File: src/rtl/pipe_fd_de_regs_if.sv
// Bundle of the fetch/decode/execute pipeline-register signals.
// The master side is the datapath plus hazard unit; the slave side is pipe_fd_de_regs.
// Stall/flush semantics: a stall holds a stage's register contents for that cycle.
// A flush replaces them with a bubble on the next edge, and a flush overrides a stall.
// There is no valid/ready handshake; a bubble is marked by ValidD/ValidE = 0.
interface pipe_fd_de_regs_if #(
    parameter int XLEN  = 32,
    parameter int CNT_W = 32
);
    // hazard controls and fetch/decode inputs
    logic             StallF;
    logic             StallD;
    logic             FlushD;
    logic             FlushE;
    logic             PCSrcE;
    logic [XLEN-1:0]  PCTargetE;
    logic [31:0]      InstrF;
    logic [9:0]       CtrlD;
    logic [XLEN-1:0]  RD1D;
    logic [XLEN-1:0]  RD2D;
    logic [XLEN-1:0]  ImmExtD;

    // register-stage outputs
    logic [XLEN-1:0]  PCF;
    logic [31:0]      InstrD;
    logic [XLEN-1:0]  PCD;
    logic [XLEN-1:0]  PCPlus4D;
    logic [4:0]       Rs1D;
    logic [4:0]       Rs2D;
    logic [4:0]       RdD;
    logic [9:0]       CtrlE;
    logic [1:0]       ResultSrcE;
    logic [XLEN-1:0]  RD1E;
    logic [XLEN-1:0]  RD2E;
    logic [XLEN-1:0]  ImmExtE;
    logic [XLEN-1:0]  PCE;
    logic [XLEN-1:0]  PCPlus4E;
    logic [4:0]       Rs1E;
    logic [4:0]       Rs2E;
    logic [4:0]       RdE;
    logic             ValidD;
    logic             ValidE;
    logic [CNT_W-1:0] StallCnt;
    logic [CNT_W-1:0] BubbleCnt;

    modport master (
        output StallF, StallD, FlushD, FlushE, PCSrcE, PCTargetE,
               InstrF, CtrlD, RD1D, RD2D, ImmExtD,
        input  PCF, InstrD, PCD, PCPlus4D, Rs1D, Rs2D, RdD,
               CtrlE, ResultSrcE, RD1E, RD2E, ImmExtE, PCE, PCPlus4E,
               Rs1E, Rs2E, RdE, ValidD, ValidE, StallCnt, BubbleCnt
    );

    modport slave (
        input  StallF, StallD, FlushD, FlushE, PCSrcE, PCTargetE,
               InstrF, CtrlD, RD1D, RD2D, ImmExtD,
        output PCF, InstrD, PCD, PCPlus4D, Rs1D, Rs2D, RdD,
               CtrlE, ResultSrcE, RD1E, RD2E, ImmExtE, PCE, PCPlus4E,
               Rs1E, Rs2E, RdE, ValidD, ValidE, StallCnt, BubbleCnt
    );
endinterface

File: src/rtl/pipe_fd_de_regs.sv
// Fetch PC register, IF/ID and ID/EX pipeline registers of the RV32I core.
// The block also holds saturating stall and bubble performance counters.
module pipe_fd_de_regs #(
    parameter int                XLEN     = 32,
    parameter logic [XLEN-1:0]   RESET_PC = '0,
    parameter int                CNT_W    = 32
) (
    input  logic              clk,
    input  logic              reset,
    pipe_fd_de_regs_if.slave  bus
);
    localparam logic [31:0] NOP = 32'h0000_0013;

    logic [XLEN-1:0]  r_pcf;
    logic [31:0]      r_instrd;
    logic [XLEN-1:0]  r_pcd;
    logic [XLEN-1:0]  r_pcplus4d;
    logic             r_validd;
    logic [9:0]       r_ctrle;
    logic [XLEN-1:0]  r_rd1e;
    logic [XLEN-1:0]  r_rd2e;
    logic [XLEN-1:0]  r_immexte;
    logic [XLEN-1:0]  r_pce;
    logic [XLEN-1:0]  r_pcplus4e;
    logic [4:0]       r_rs1e;
    logic [4:0]       r_rs2e;
    logic [4:0]       r_rde;
    logic             r_valide;
    logic [CNT_W-1:0] r_stall_cnt;
    logic [CNT_W-1:0] r_bubble_cnt;

    logic [XLEN-1:0]  w_pcplus4f;
    logic             w_stall_evt;

    assign w_pcplus4f  = r_pcf + XLEN'(4);
    // A stall that coincides with a flush discards the instruction, so it is not counted.
    assign w_stall_evt = bus.StallD & ~bus.FlushD;

    // Fetch PC: a redirect overrides a stall, and the increment wraps modulo 2^XLEN.
    always_ff @(posedge clk) begin
        if (reset) begin
            r_pcf <= RESET_PC;
        end else if (bus.PCSrcE) begin
            r_pcf <= bus.PCTargetE;
        end else if (!bus.StallF) begin
            r_pcf <= w_pcplus4f;
        end
    end

    // IF/ID register: a flush beats a stall, and a stall beats a load.
    always_ff @(posedge clk) begin
        if (reset || bus.FlushD) begin
            r_instrd   <= NOP;
            r_pcd      <= '0;
            r_pcplus4d <= '0;
            r_validd   <= 1'b0;
        end else if (!bus.StallD) begin
            r_instrd   <= bus.InstrF;
            r_pcd      <= r_pcf;
            r_pcplus4d <= w_pcplus4f;
            r_validd   <= 1'b1;
        end
    end

    // ID/EX register: it has no stall input, and a flush zeroes every field into a bubble.
    always_ff @(posedge clk) begin
        if (reset || bus.FlushE) begin
            r_ctrle    <= '0;
            r_rd1e     <= '0;
            r_rd2e     <= '0;
            r_immexte  <= '0;
            r_pce      <= '0;
            r_pcplus4e <= '0;
            r_rs1e     <= '0;
            r_rs2e     <= '0;
            r_rde      <= '0;
            r_valide   <= 1'b0;
        end else begin
            r_ctrle    <= bus.CtrlD;
            r_rd1e     <= bus.RD1D;
            r_rd2e     <= bus.RD2D;
            r_immexte  <= bus.ImmExtD;
            r_pce      <= r_pcd;
            r_pcplus4e <= r_pcplus4d;
            r_rs1e     <= r_instrd[19:15];
            r_rs2e     <= r_instrd[24:20];
            r_rde      <= r_instrd[11:7];
            r_valide   <= r_validd;
        end
    end

    // Performance counters: they saturate at all-ones and are cleared only by reset.
    always_ff @(posedge clk) begin
        if (reset) begin
            r_stall_cnt  <= '0;
            r_bubble_cnt <= '0;
        end else begin
            if (w_stall_evt && (r_stall_cnt != '1)) begin
                r_stall_cnt <= r_stall_cnt + 1'b1;
            end
            if (bus.FlushE && (r_bubble_cnt != '1)) begin
                r_bubble_cnt <= r_bubble_cnt + 1'b1;
            end
        end
    end

    assign bus.PCF        = r_pcf;
    assign bus.InstrD     = r_instrd;
    assign bus.PCD        = r_pcd;
    assign bus.PCPlus4D   = r_pcplus4d;
    assign bus.Rs1D       = r_instrd[19:15];
    assign bus.Rs2D       = r_instrd[24:20];
    assign bus.RdD        = r_instrd[11:7];
    assign bus.CtrlE      = r_ctrle;
    assign bus.ResultSrcE = r_ctrle[8:7];
    assign bus.RD1E       = r_rd1e;
    assign bus.RD2E       = r_rd2e;
    assign bus.ImmExtE    = r_immexte;
    assign bus.PCE        = r_pce;
    assign bus.PCPlus4E   = r_pcplus4e;
    assign bus.Rs1E       = r_rs1e;
    assign bus.Rs2E       = r_rs2e;
    assign bus.RdE        = r_rde;
    assign bus.ValidD     = r_validd;
    assign bus.ValidE     = r_valide;
    assign bus.StallCnt   = r_stall_cnt;
    assign bus.BubbleCnt  = r_bubble_cnt;
endmodule
File: src/flat_wrapper.sv
// flat-port wrapper written by rule: the top's interface ports become plain ports
module pipe_fd_de_regs_flat 
#(
    parameter int                XLEN     = 32,
    parameter logic [XLEN-1:0]   RESET_PC = '0,
    parameter int                CNT_W    = 32
)
  (clk, reset, bus_StallF, bus_StallD, bus_FlushD, bus_FlushE, bus_PCSrcE, bus_PCTargetE, bus_InstrF, bus_CtrlD, bus_RD1D, bus_RD2D, bus_ImmExtD, bus_PCF, bus_InstrD, bus_PCD, bus_PCPlus4D, bus_Rs1D, bus_Rs2D, bus_RdD, bus_CtrlE, bus_ResultSrcE, bus_RD1E, bus_RD2E, bus_ImmExtE, bus_PCE, bus_PCPlus4E, bus_Rs1E, bus_Rs2E, bus_RdE, bus_ValidD, bus_ValidE, bus_StallCnt, bus_BubbleCnt);
  pipe_fd_de_regs_if #(.XLEN(XLEN), .CNT_W(CNT_W)) bus_i ();
  input  logic clk;
  input  logic reset;
  input wire logic [$bits(bus_i.StallF)-1:0] bus_StallF;
  input wire logic [$bits(bus_i.StallD)-1:0] bus_StallD;
  input wire logic [$bits(bus_i.FlushD)-1:0] bus_FlushD;
  input wire logic [$bits(bus_i.FlushE)-1:0] bus_FlushE;
  input wire logic [$bits(bus_i.PCSrcE)-1:0] bus_PCSrcE;
  input wire logic [$bits(bus_i.PCTargetE)-1:0] bus_PCTargetE;
  input wire logic [$bits(bus_i.InstrF)-1:0] bus_InstrF;
  input wire logic [$bits(bus_i.CtrlD)-1:0] bus_CtrlD;
  input wire logic [$bits(bus_i.RD1D)-1:0] bus_RD1D;
  input wire logic [$bits(bus_i.RD2D)-1:0] bus_RD2D;
  input wire logic [$bits(bus_i.ImmExtD)-1:0] bus_ImmExtD;
  output wire logic [$bits(bus_i.PCF)-1:0] bus_PCF;
  output wire logic [$bits(bus_i.InstrD)-1:0] bus_InstrD;
  output wire logic [$bits(bus_i.PCD)-1:0] bus_PCD;
  output wire logic [$bits(bus_i.PCPlus4D)-1:0] bus_PCPlus4D;
  output wire logic [$bits(bus_i.Rs1D)-1:0] bus_Rs1D;
  output wire logic [$bits(bus_i.Rs2D)-1:0] bus_Rs2D;
  output wire logic [$bits(bus_i.RdD)-1:0] bus_RdD;
  output wire logic [$bits(bus_i.CtrlE)-1:0] bus_CtrlE;
  output wire logic [$bits(bus_i.ResultSrcE)-1:0] bus_ResultSrcE;
  output wire logic [$bits(bus_i.RD1E)-1:0] bus_RD1E;
  output wire logic [$bits(bus_i.RD2E)-1:0] bus_RD2E;
  output wire logic [$bits(bus_i.ImmExtE)-1:0] bus_ImmExtE;
  output wire logic [$bits(bus_i.PCE)-1:0] bus_PCE;
  output wire logic [$bits(bus_i.PCPlus4E)-1:0] bus_PCPlus4E;
  output wire logic [$bits(bus_i.Rs1E)-1:0] bus_Rs1E;
  output wire logic [$bits(bus_i.Rs2E)-1:0] bus_Rs2E;
  output wire logic [$bits(bus_i.RdE)-1:0] bus_RdE;
  output wire logic [$bits(bus_i.ValidD)-1:0] bus_ValidD;
  output wire logic [$bits(bus_i.ValidE)-1:0] bus_ValidE;
  output wire logic [$bits(bus_i.StallCnt)-1:0] bus_StallCnt;
  output wire logic [$bits(bus_i.BubbleCnt)-1:0] bus_BubbleCnt;
  assign bus_i.StallF = bus_StallF;
  assign bus_i.StallD = bus_StallD;
  assign bus_i.FlushD = bus_FlushD;
  assign bus_i.FlushE = bus_FlushE;
  assign bus_i.PCSrcE = bus_PCSrcE;
  assign bus_i.PCTargetE = bus_PCTargetE;
  assign bus_i.InstrF = bus_InstrF;
  assign bus_i.CtrlD = bus_CtrlD;
  assign bus_i.RD1D = bus_RD1D;
  assign bus_i.RD2D = bus_RD2D;
  assign bus_i.ImmExtD = bus_ImmExtD;
  assign bus_PCF = bus_i.PCF;
  assign bus_InstrD = bus_i.InstrD;
  assign bus_PCD = bus_i.PCD;
  assign bus_PCPlus4D = bus_i.PCPlus4D;
  assign bus_Rs1D = bus_i.Rs1D;
  assign bus_Rs2D = bus_i.Rs2D;
  assign bus_RdD = bus_i.RdD;
  assign bus_CtrlE = bus_i.CtrlE;
  assign bus_ResultSrcE = bus_i.ResultSrcE;
  assign bus_RD1E = bus_i.RD1E;
  assign bus_RD2E = bus_i.RD2E;
  assign bus_ImmExtE = bus_i.ImmExtE;
  assign bus_PCE = bus_i.PCE;
  assign bus_PCPlus4E = bus_i.PCPlus4E;
  assign bus_Rs1E = bus_i.Rs1E;
  assign bus_Rs2E = bus_i.Rs2E;
  assign bus_RdE = bus_i.RdE;
  assign bus_ValidD = bus_i.ValidD;
  assign bus_ValidE = bus_i.ValidE;
  assign bus_StallCnt = bus_i.StallCnt;
  assign bus_BubbleCnt = bus_i.BubbleCnt;
  pipe_fd_de_regs #(.XLEN(XLEN), .RESET_PC(RESET_PC), .CNT_W(CNT_W)) u_core (.clk(clk), .reset(reset), .bus(bus_i));
endmodule
File: config.mk
export PLATFORM = asap7
export DESIGN_NAME = pipe_fd_de_regs_flat
export DESIGN_NICKNAME = d
export VERILOG_FILES = /design/src/rtl/pipe_fd_de_regs_if.sv /design/src/rtl/pipe_fd_de_regs.sv /design/src/flat_wrapper.sv
export SDC_FILE = /design/constraint.sdc
export NUM_CORES = 1
export LEC_CHECK = 0
export BUFFER_PORTS_ARGS = -buffer_cell BUFx2_ASAP7_75t_R
export CORE_AREA = 1 1 22.9 23.1
export CORNER = WC
export DETAILED_ROUTE_END_ITERATION = 12
export DIE_AREA = 0 0 23.9 24.1
export GPL_TIMING_DRIVEN = 0
export PLACE_DENSITY = 0.85
export SYNTH_ARGS = -nofsm -noshare
export SYNTH_HDL_FRONTEND = slang
export SYNTH_SLANG_ARGS = --single-unit
export TNS_END_PERCENT = 10
File: constraint.sdc
# times in ps, capacitances in fF
create_clock -name clk -period 480 [get_ports clk]
set_input_delay 24 -clock clk [delete_from_list [all_inputs] [get_ports clk]]
set_output_delay 24 -clock clk [all_outputs]
set_load 0.5 [all_outputs]
# Word level (Yosys, flattened, before mapping)
# Cells that the tools add are included.
[word_totals]
out_inout_bits = 396
n_memories = 0
latchBits = 0
wordCells = 31
rom_bits = 0
ff_bits = 379
ram_bits = 0
[op_classes]
eq_ne = 3
order_cmp = 0
mul = 0
addsub = 3
bitwise_logic = 2
shifts = 0
reduce_logical = 4
mux = 2
div_mod_pow = 0
[op_table]
columns = ["operator", "count"]
rows = [
  ["$add A32 B1 Y32 const B", 2],
  ["$mux W32", 2],
  ["$ne A32 B32 Y1 const B", 2],
  ["$add A32 B3 Y32 const B", 1],
  ["$logic_and A1 B1 Y1", 2],
  ["$logic_or A1 B1 Y1", 2],
  ["$ne A2 B1 Y1 const B", 1],
  ["$and A1 B1 Y1", 1],
  ["$not A1 Y1", 1],
]

# Longest topological paths before layout
# Gate-level depths: netlist of run 1.
[depth]
depth_word = 3
ltp_mapped = 11
depth_no_buf = 6

# Least setup slack after synthesis of run 1
# Ideal clock, no wire load.
[synth_path]
path_type = "reg2reg"
start = "register u_core.r_pcf[2] (netlist: u_core.bus.PCF[2])"
end = "register u_core.r_pcplus4d[24] (netlist: u_core.bus.PCPlus4D[24])"
required_time_ps = 452.7
path_slack_ps = -55.2
arrival_time_ps = 507.9
stages_incl_launch_ff = 11
setup_ps = 27.3
path_buffers = 4
synth_period_minus_slack_ps = 535.2
path_cell_list = "DFFHQNx1 > BUFx6f > OR5x1 > BUFx6f > OR3x1 > BUFx6f > OR4x1 > OR3x1 > NAND2x1 > AO32x1 > BUFx3"
[synth_via]
elab_chain_len = 1
[synth_rtl]
columns = ["item", "line_no", "source"]
rows = [
  ["start, declared", "pipe_fd_de_regs.sv:14", "logic [XLEN-1:0] r_pcf;"],
  ["start signal, assigned", "pipe_fd_de_regs.sv:44", "r_pcf <= bus.PCTargetE;"],
  ["start signal, assigned", "pipe_fd_de_regs.sv:46", "r_pcf <= w_pcplus4f;"],
  ["$add A32 B3 Y32", "pipe_fd_de_regs.sv:35", "assign w_pcplus4f = r_pcf + XLEN'(4);"],
  ["end signal, assigned", "pipe_fd_de_regs.sv:60", "r_pcplus4d <= w_pcplus4f;"],
  ["end, declared", "pipe_fd_de_regs.sv:17", "logic [XLEN-1:0] r_pcplus4d;"],
]
# No other way between the ends.
# A chain may end at the register's enable or synchronous reset.

# Worst setup path in the final report of run 1
[layout_path]
start = "register u_core.r_stall_cnt[11] (netlist: u_core.bus.StallCnt[11])"
end = "register u_core.r_stall_cnt[30] (netlist: u_core.bus.StallCnt[30])"
[layout_via]
elab_chain_len = 2
elab_cells_between_ends = 3
classes_between = "add/sub (1); eq/ne (1); reduce/logical (1)"
[layout_rtl]
columns = ["item", "line_no", "source"]
rows = [
  ["start, declared", "pipe_fd_de_regs.sv:29", "logic [CNT_W-1:0] r_stall_cnt;"],
  ["start signal, assigned", "pipe_fd_de_regs.sv:99", "r_stall_cnt <= r_stall_cnt + 1'b1;"],
  ["parallel branches: the longest is 2 deep, another holds $add A32 B1 Y32", "-", ""],
]
# Several ways; the timed one is not identified.

==> run metrics, run 1 <==
status finished, violations left; failing checks setup timing; GR Util M3 0.328; Synthesis Warnings 1; Port Buf Inserts 569; Die H 24.1 um; Slew @ Worst Pin 135 ps; mapped cell area ~220 um2; Yosys top cell area share 0.490; Seq. cell area between 100 and 150 um2; Routed Antenna Nets 0; fmax between 1.5 and 2 GHz; Mapped Cells around 1800; share of cells above drive strength 1 0.628; reg-to-reg critical path startpoint u_core.bus.StallCnt[11]; Clock Latency Late Sink ~140 ps; Pint 1.17 mW; leakage power 4680 nW; Diodes inserted 0; TritonRoute pass-1 iters 4; CP max stage delay ~98 ps; H-tree depth 1; worst min path class input port to register; Worst Setup SP u_core.bus.StallCnt[11]; Fin. Hold Viols 0; largest net degree at the start of global routing 27; grt M2 use 0.308; fin area 323 um2; via count 20900; Synth cell types 35; DRC viols 0; routed wire length ~8000 um; die area 576 um2; CTS tree built; Critical Path End u_core.bus.StallCnt[30]; R2R setup slack -38 ps; Fill cells around 1900; Final GP Congestion 0.583; CTS sink count around 380; Inst Count DP ~2500; first-iteration detailed-routing DRC count between 300 and 400; first-pass GRT wire length between 10000 and 15000 um; sequential fraction of the synthesis area 0.490; clk slew on worst S/H paths ~24 ps; sum of negative setup slack -810 ps; CP dominant cell by count OR5x1; CP max FO 5; drt via density ~6.7; Yosys reg bits 375; NetSw between 300 and 400 uW; non-filler cells, final slightly above 3000; CP arrival about 620 ps; DP HPWL roughly 5200 um; Inserted Clock Buffers 22; Placed Area 269 um2; final setup skew ~13 ps; switch share 0.247; I/O pin cnt 573; M4 Usage GRT 0.0693; Worst R2R Path Depth 6; Die X ~24 um; Crit Path Class register to register; GRT Overall Usage 0.155; Layout area overhead 44.8%; Reg power frac 0.491; RSZ-0062 raised after global routing yes; number of global-route vias before repair 19200; Logic pwr share 0.143; WP buf/inv 0; cell chain of the critical path OR5x1 -> OR4x1 -> OR3x1 -> OR5x1 -> XNOR2x2 -> AND2x2; power share of the clock group 0.366; Crit path required time about 600 ps; setup ws final -37.6 ps; Final Slew Violations 0; Top Family by Delay on Critical Path simple AND/OR/NAND/NOR gates; endpoint class of the critical path register; Place WS -80.5 ps; number of core rows 81; GR peak layer M3; endpoints failing setup between 40 and 50; minimum clock period about 520 ps; clk root buf BUFx8; area leader, netlist DFFHQNx1; relative slew slack 0.579; VDD IR-drop max between 3000 and 4000 uV; total grt overflow 0; multi-input logic area approximately 83 um2; Initial Util 0.466; Pwr Total roughly 1.6 mW; drt wl/cell 2.57 um; Mapped Nets 1947; Tcrit/Tclk final 1.08; maximum clock path buffer count 3; CP Depth 6; syn_area_per_cell roughly 0.13 um2; fin nets 3118; FF-to-FF End u_core.bus.StallCnt[30]; core box area between 400 and 500 um2; Post-synth top flop DFFHQNx1; Cell Pwr Density 4830 nW/um2; top cells by area, synth DFFHQNx1, AND2x2, INVx1; startpoint types register; Async SR Flop Fraction 0; slowest CP cell OR5x1; Max Cap Violations 0
==> worst min path at each step <==
stage | from | endpoint | cells past startpoint
finish | bus_PCTargetE[16] | u_core.bus.PCF[16] | 6
global route | bus_ImmExtD[19] | u_core.bus.ImmExtE[19] | 5
CTS | bus_PCSrcE | u_core.bus.PCF[20] | 3
detailed placement | bus_ImmExtD[15] | u_core.bus.ImmExtE[15] | 2
global placement | bus_RD1D[11] | u_core.bus.RD1E[11] | 2
floorplan | bus_PCTargetE[21] | u_core.bus.PCF[21] | 2
==> power by group through the flow <==
stage	combinational, mW	sequential (mW)	clock, mW
6_report	0.223	0.766	0.571
5_1_grt	0.231	0.766	0.589
4_1_cts	0.214	0.765	0.566
3_5_place_dp	0.159	0.789	0
3_3_place_gp	0.158	0.789	0
2_1_floorplan	0.0949	0.787	0
==> metrics by stage <==
step,hold WS [ps],util
6_report,3.53,0.675
5_1_grt,-0.109,0.675
4_1_cts,-2.72,0.667
3_5_place_dp,60.9,0.563
3_3_place_gp,60.9,0.563
2_1_floorplan,34.7,-
==> what timing repair did <==
action | CTS | global route
hold endpoints to repair | 181 | 7
hold buffers | 513 | 7
gates cloned | 1 | 0
gates resized for setup | 24 | 17
pin swaps | 19 | 38
setup endpoints to repair | 77 | 74
setup buffers | 21 | 45
==> cell usage in the layout, fill, tap and decap left out, types with 2 or more instances in the layout <==
cell type and count:
BUFx16f 20, INVx6 2, INVx3 2, OR2x2 58
NOR3x2 2, BUFx10 2, NAND2x2 3, AOI22x1 3
OR3x1 42, BUFx4f 4, INVx1 384, BUFx8 3
BUFx6f 7, AND5x1 4, AND2x2 229, OR5x1 14
AO32x1 5, NOR3x1 8, OA21x2 47, NOR2x1 29
AOI21x1 11, BUFx3 14, XNOR2x2 36, XNOR2x1 2
OR4x1 35, AND3x1 37, NAND2x1 71, OA211x2 86
CKINVDCx5p33 3, AOI211x1 10, AO21x1 32, BUFx2 1325
DFFHQNx1 375, OAI21x1 32, AND4x1 4
==> per-layer routing <==
metal | part of all wire | vias to the layer above | wire [um]
M7 | 0 | - | 0
M1 | - | 7646 | -
M5 | 0.061 | 0 | 487
M3 | 0.48 | 2035 | 3850
M6 | 0 | 0 | 0
M4 | 0.16 | 435 | 1290
M2 | 0.30 | 10800 | 2400
==> worst reg2reg max path, delay by kind of cell, from the launching register on <==
family,cells,stage delay (ps)
and+or+nand+nor,5,348
xor gates and xnor gates,1,51
DFF,1,94
==> synth_stat cells (10+ instances only) <==
master      n
OA211x2    86
DFFHQNx1  375
INVx1     384
AND2x2    229
OAI21x1    32
NOR2x1     29
AOI211x1   10
BUFx2     190
OR2x2      59
OR5x1      14
AO21x1     32
OR4x1      35
XNOR2x2    36
OR3x1      42
AND3x1     38
NAND2x1    74
NOR3x1     10
AOI21x1    11
OA21x2     47
==> cell families after synthesis <==
family          count (synthesis)  synth area share
buf+inv                       585             0.143
simple gates                  540             0.220
flops                         375             0.490
compound gates                231             0.119
xor+xnor                       39            0.0282
==> sequential cells by signal, indices dropped and copies added (netlist names) <==
signal	cells
u_core.bus.InstrD	32
u_core.bus.PCPlus4E	32
u_core.bus.ValidE	1
u_core.bus.ValidD	1
u_core.bus.RD1E	32
u_core.bus.PCE	30
u_core.bus.Rs1E	5
u_core.bus.PCF	32
u_core.bus.BubbleCnt	32
u_core.bus.ImmExtE	32
u_core.bus.Rs2E	5
u_core.bus.RD2E	32
u_core.bus.StallCnt	32
u_core.bus.PCD	30
u_core.bus.RdE	5
u_core.bus.PCPlus4D	32
u_core.bus.CtrlE	10
==> layout make-up <==
class,count,area share
Inverter,385,0.0522
Tap cell,162,0.0146
Clock inverter,10,0.00682
Multi-Input combinational cell,810,0.255
Timing Repair Buffer,1156,0.262
Clock buffer,30,0.0253
Buffer,191,0.0446
Sequential cell,375,0.339
Note: power is estimated with default switching activity, not from simulation.
==> run 2: changes to the inputs <==
==> constraint.sdc (replaced) <==
# times in ps, capacitances in fF
create_clock -name clk -period 480 [get_ports clk]
set_input_delay 0 -clock clk [delete_from_list [all_inputs] [get_ports clk]]
set_output_delay 0 -clock clk [all_outputs]
set_load 0.5 [all_outputs]
==> run 2 against run 1 <==
The run still ends with setup timing unresolved; non-clock buffer count is 119 higher; wire length is 5.3% higher; final cell count is 3.8% higher; hold slack better by 0.65 ps; via count is 3.6% higher; utilization is 1.8 points higher; flip-flop and latch count stayed put; cell area is 2.7% higher; critical path type unchanged; critical endpoint unchanged; largest power group unchanged.
==> run metrics, run 2 (synthesis results as in run 1) <==
Pwr Total 1.58 mW (+1.2%); grt M2 use 0.305 (-0.00262); Crit Path Class register to register; Crit path required time 587 ps (about the same); Clock Latency Late Sink 137 ps (about the same); core box area 478 um2 (unchanged); GR Util M3 0.334 (+0.00578); DRC viols 0 (unchanged); status finished, violations left; first-iteration detailed-routing DRC count 467 (+19%); VDD IR-drop max 4880 uV (+30%); RSZ-0062 raised after global routing yes; maximum clock path buffer count 3 (unchanged); drt via density 6.70 (-0.21%); drt wl/cell 2.61 um (+1.4%); Die X 23.9 um (unchanged); CP max FO 5 (unchanged); H-tree depth 1 (unchanged); via count 21700 (+3.6%); I/O pin cnt 573 (unchanged); DP HPWL 5190 um (unchanged); Worst Setup SP u_core.bus.StallCnt[11]; Fin. Hold Viols 0 (unchanged); Initial Util 0.466 (unchanged); most frequent cells in the layout BUFx2, INVx1, DFFHQNx1, AND2x2, OA211x2; Tcrit/Tclk final 1.07 (-0.00659); TritonRoute pass-1 iters 4 (unchanged); clk slew on worst S/H paths 27 ps (+3 ps); endpoint class of the critical path register; Hold Crit Depth 6 (unchanged); startpoint types register; leakage power 4790 nW (+2.4%); reg-to-reg critical path startpoint u_core.bus.StallCnt[11]; number of core rows 81 (unchanged); Slew @ Worst Pin 137 ps (+1.92 ps); GRT Overall Usage 0.156 (+0.000973); routed wire length 8450 um (+5.3%); Inst Count DP 2501 (unchanged); Final Slew Violations 0 (unchanged); Worst R2R Path Depth 6 (unchanged); Max Cap Violations 0 (unchanged); Inserted Clock Buffers 22 (unchanged); clk root buf BUFx8; total grt overflow 0 (unchanged); Final GP Congestion 0.583 (unchanged); relative slew slack 0.573 (-0.00601); fin nets 3237 (+3.8%); M4 Usage GRT 0.0716 (+0.00224); share of cells above drive strength 1 0.642 (+0.0141); Place WS -80.5 ps (unchanged); minimum clock period 514 ps (-3.16 ps); fmax 1.94 GHz (+0.62%); worst min path class input port to register; endpoints failing setup 46 (-2.1%); final setup skew 15.4 ps (+1.92 ps); Die H 24.1 um (unchanged); Hold Path Origin bus_PCTargetE[26]; first-pass GRT wire length 11200 um (+0.82%); Layout area overhead 48.6%; Cell Pwr Density 4760 nW/um2 (-1.4%); fin util 0.693 (+0.0179); setup ws final -34.4 ps (+3.16 ps); most common cell after layout, fill and taps aside BUFx2; CTS tree built; Diodes inserted 0 (unchanged); Port Buf Inserts 569 (unchanged); CP arrival 622 ps (-2 ps); GR peak layer M3; failing checks setup timing; CTS sink count 375 (unchanged); non-filler cells, final 3238 (+3.8%); number of global-route vias before repair 19300 (+0.76%); Routed Antenna Nets 0 (unchanged); largest net degree at the start of global routing 27 (unchanged); die area 576 um2 (unchanged)
run 2: cell types whose count changed in the layout (fill, tap and decap cells not counted):
cell,before,now
AND2x2,229,228
AND2x4,0,1
AND3x1,37,38
BUFx3,14,11
AND3x4,1,0
BUFx2,1325,1447
run 2: critical path, cell delays in order (launching register included):
cell and delay [ps]:
DFFHQNx1 93, OR5x1 98, OR4x1 78, OR3x1 57, OR5x1 84, XNOR2x2 50, AND2x2 28
run 2: worst paths after layout:
| kind | endpoint | slack, ps |
|---|---|---|
| worst max-delay path | u_core.bus.StallCnt[30] | -34 |
| worst min-delay path | u_core.bus.PCF[26] | 4 |
| worst max register to register | u_core.bus.StallCnt[30] | -34 |
| worst min register to register | u_core.bus.StallCnt[31] | 87 |
run 2: area by class of cell:
cell class                      count  area [um2]
Fill cell                        1813         147
Tap cell                          162        4.72
Multi-Input combinational cell    810        82.5
Clock inverter                     10        2.20
Sequential cell                   375         109
Clock buffer                       30        8.16
Buffer                            191        14.5
Timing Repair Buffer             1275        93.4
Inverter                          385        16.9
run 2: repair_timing:
action / in CTS / in global routing
endpoints found under the hold margin: 202 / 113
hold buffers: 514 / 128
endpoints found under the setup margin: 77 / 73
setup buffers: 21 / 42
pin swaps: 19 / 39
gates cloned: 1 / 0
resized for setup: 24 / 13
run 2: through the flow:
stage	hold WS, ps	TNS (ps)	cell area, um2
final	4.19	-727	332
after global routing	-1.50	-944	332
after CTS	-28.3	-1483	319
after detailed placement	36.9	-2077	269
after global placement	36.9	-1781	269
after floorplan	10.7	-703	223
run 2: per-layer routing:
| layer | part of all wire | routed length, um |
|---|---|---|
| M4 | 0.17 | 1420 |
| M3 | 0.48 | 4050 |
| M5 | 0.061 | 513 |
| M7 | 0 | 0 |
| M6 | 0 | 0 |
| M2 | 0.29 | 2460 |
run 2: report_power, final:
group	internal [mW]	total [mW]	switching [mW]
Sequential	0.752	0.766	0.0136
Clock	0.293	0.573	0.280
Combinational	0.135	0.240	0.101
Total	1.18	1.58	0.395
==> run 3: changes to the inputs <==
--- a/config.mk
+++ b/config.mk
@@ -12,6 +12,7 @@
 export DIE_AREA = 0 0 23.9 24.1
 export GPL_TIMING_DRIVEN = 0
 export PLACE_DENSITY = 0.85
+export REMOVE_ABC_BUFFERS = 1
 export SYNTH_ARGS = -nofsm -noshare
 export SYNTH_HDL_FRONTEND = slang
 export SYNTH_SLANG_ARGS = --single-unit
==> run 3 against run 2 <==
The run ends with hold timing, setup timing unresolved; clock power down 4.5%; hold slack got worse by 5.0 ps; largest cell class unchanged; utilization is 2.3 points lower; first-iteration DRC count shrank 28%; combinational power fell by 3%; critical path depth unchanged; maximum frequency up 1.5%; sequential share of layout area rose by 1.1 points; flip-flop and latch count unchanged; cell area down 3.3%; power is 2.1% lower; register-to-register slack improved by 8 ps.
==> run metrics, run 3 (synthesis results as in run 1) <==
status finished, violations left; failing checks hold timing, setup timing; Routed Antenna Nets 0 (unchanged); power share of the clock group 0.354 (-0.009); Pint 1.17 mW (-0.91%); number of core rows 81 (unchanged); clk slew on worst S/H paths 25 ps (-2 ps); Fill cells 1651 (-8.9%); number of global-route vias before repair 18300 (-5.2%); Cell Pwr Density 4820 nW/um2 (+1.3%); Initial Util 0.466 (unchanged); Top Family by Delay on Critical Path simple AND/OR/NAND/NOR gates; Critical Path End u_core.bus.PCF[22]; CTS tree built; fin nets 3066 (-5.3%); DP HPWL 4460 um (-14%); endpoint class of the critical path register; relative slew slack 0.119 (-0.454); GRT Overall Usage 0.145 (-0.0112); WP buf/inv 0 (unchanged); first-pass GRT wire length 10600 um (-6.1%); Logic pwr share 0.150 (-0.002); Max Cap Violations 0 (unchanged); startpoint types register; CTS sink count 375 (unchanged); largest net degree at the start of global routing 61 (+130%); Place WS -132 ps (-51.7 ps); CP max FO 7 (+2); Crit path required time 594 ps (+7 ps); core box area 478 um2 (unchanged); Seq. cell area 109 um2 (about the same); Inst Count DP 2332 (-6.8%); first-iteration detailed-routing DRC count 338 (-28%); Worst Setup SP u_core.bus.PCF[20]; CP Depth 6 (unchanged); switch share 0.241 (-0.00885); drt wl/cell 2.68 um (+2.7%); VDD IR-drop max 5590 uV (+15%); Fin. Hold Viols 1 (+1); R2R setup slack -27 ps (+8 ps); most common cell after layout, fill and taps aside BUFx2; Reg power frac 0.496 (+0.011); NetSw 373 uW (-5.5%); Die H 24.1 um (unchanged); Final Slew Violations 0 (unchanged); I/O pin cnt 573 (unchanged); most frequent cells in the layout BUFx2, INVx1, DFFHQNx1, AND2x2, OA211x2; Placed Area 260 um2 (-3.5%); final setup skew 13.6 ps (-1.77 ps); setup ws final -26.6 ps (+7.81 ps); multi-input logic area 82.5 um2 (about the same); Die X 23.9 um (unchanged); non-filler cells, final 3065 (-5.3%); Diodes inserted 0 (unchanged); slowest CP cell DFFHQNx1; maximum clock path buffer count 3 (unchanged); Layout area overhead 43.7%; worst min path class input port to register; H-tree depth 1 (unchanged); Final GP Congestion 0.573 (-1.8%); DRC viols 0 (unchanged); endpoints failing setup 45 (-2.2%); fmax 1.97 GHz (+1.5%); leakage power 4570 nW (-4.6%); reg-to-reg critical path startpoint u_core.bus.PCF[20]; TritonRoute pass-1 iters 4 (unchanged); fin area 321 um2 (-3.3%); clk root buf BUFx8; FF-to-FF End u_core.bus.PCF[22]; hold slack final -0.851 ps (-5.04 ps); cell chain of the critical path OR4x1 -> OR3x1 -> OR4x2 -> OR2x2 -> AO21x1 -> OA211x2; CP max stage delay 118 ps (+19 ps); RSZ-0062 raised after global routing yes; sum of negative setup slack -538 ps (+189 ps); drt via density 6.81 (+1.6%); total grt overflow 0 (unchanged); Clock Latency Late Sink 130 ps (-7 ps); share of cells above drive strength 1 0.623 (-0.0193); minimum clock period 507 ps (-7.81 ps); Crit Path Class register to register; Slew @ Worst Pin 282 ps (+145 ps); die area 576 um2 (unchanged); Inserted Clock Buffers 21 (-4.5%); CP arrival 621 ps (about the same); Worst R2R Path Depth 6 (unchanged); routed wire length 8210 um (-2.8%); Port Buf Inserts 572 (+0.53%); Tcrit/Tclk final 1.06 (-0.0163); via count 20900 (-3.8%); Hold Path Origin reset
-- run 3: worst min-delay path by stage --
stage | end | slack, ps | cells past startpoint
3_5_place_dp | u_core.bus.RD1E[31] | 37 | 2
6_report | u_core.bus.PCPlus4D[29] | -0.9 | 4
2_1_floorplan | u_core.bus.BubbleCnt[28] | -9 | 1
3_3_place_gp | u_core.bus.RD2E[23] | 37 | 2
5_1_grt | u_core.bus.PCF[22] | 0.6 | 5
4_1_cts | u_core.bus.InstrD[7] | -52 | 3
-- run 3: worst reg2reg max path, stage delays in order, from the launching register on --
cell and delay, ps:
DFFHQNx1 118, OR4x1 81, OR3x1 61, OR4x2 97, OR2x2 49, AO21x1 31, OA211x2 56
-- run 3: power groups by stage --
stage	logic (mW)	clock network, mW	registers [mW]
global route	0.238	0.564	0.768
finish	0.232	0.547	0.768
global placement	0.149	0	0.790
CTS	0.200	0.541	0.766
detailed placement	0.147	0	0.791
floorplan	0.0777	0	0.788
-- run 3: cell type report --
| type | count | area share |
|---|---|---|
| Clock buffer | 31 | 0.0255 |
| Timing Repair Buffer | 1294 | 0.305 |
| Sequential cell | 375 | 0.341 |
| Inverter | 385 | 0.0528 |
| Clock inverter | 6 | 0.00314 |
| Multi-Input combinational cell | 812 | 0.257 |
| Tap cell | 162 | 0.0147 |
-- run 3: metrics by stage --
step / util / total power, mW
2_1_floorplan: - / 0.866
3_3_place_gp: 0.532 / 0.939
3_5_place_dp: 0.543 / 0.938
4_1_cts: 0.642 / 1.51
5_1_grt: 0.670 / 1.57
6_report: 0.670 / 1.55
-- run 3: metal layers --
metal / global-route usage / wire (um)
M4: 0.0722 / 1470
M3: 0.311 / 3960
M2: 0.287 / 2340
M5: 0.0375 / 435
M7: 0 / 0
M6: 0 / 0
-- run 3: repair_timing --
item,in CTS,in global routing
setup endpoints to repair,84,62
hold buffers,481,170
hold endpoints to repair,243,153
gates resized for setup,7,5
pin swaps,33,18
gates cloned,2,0
setup buffers,31,12
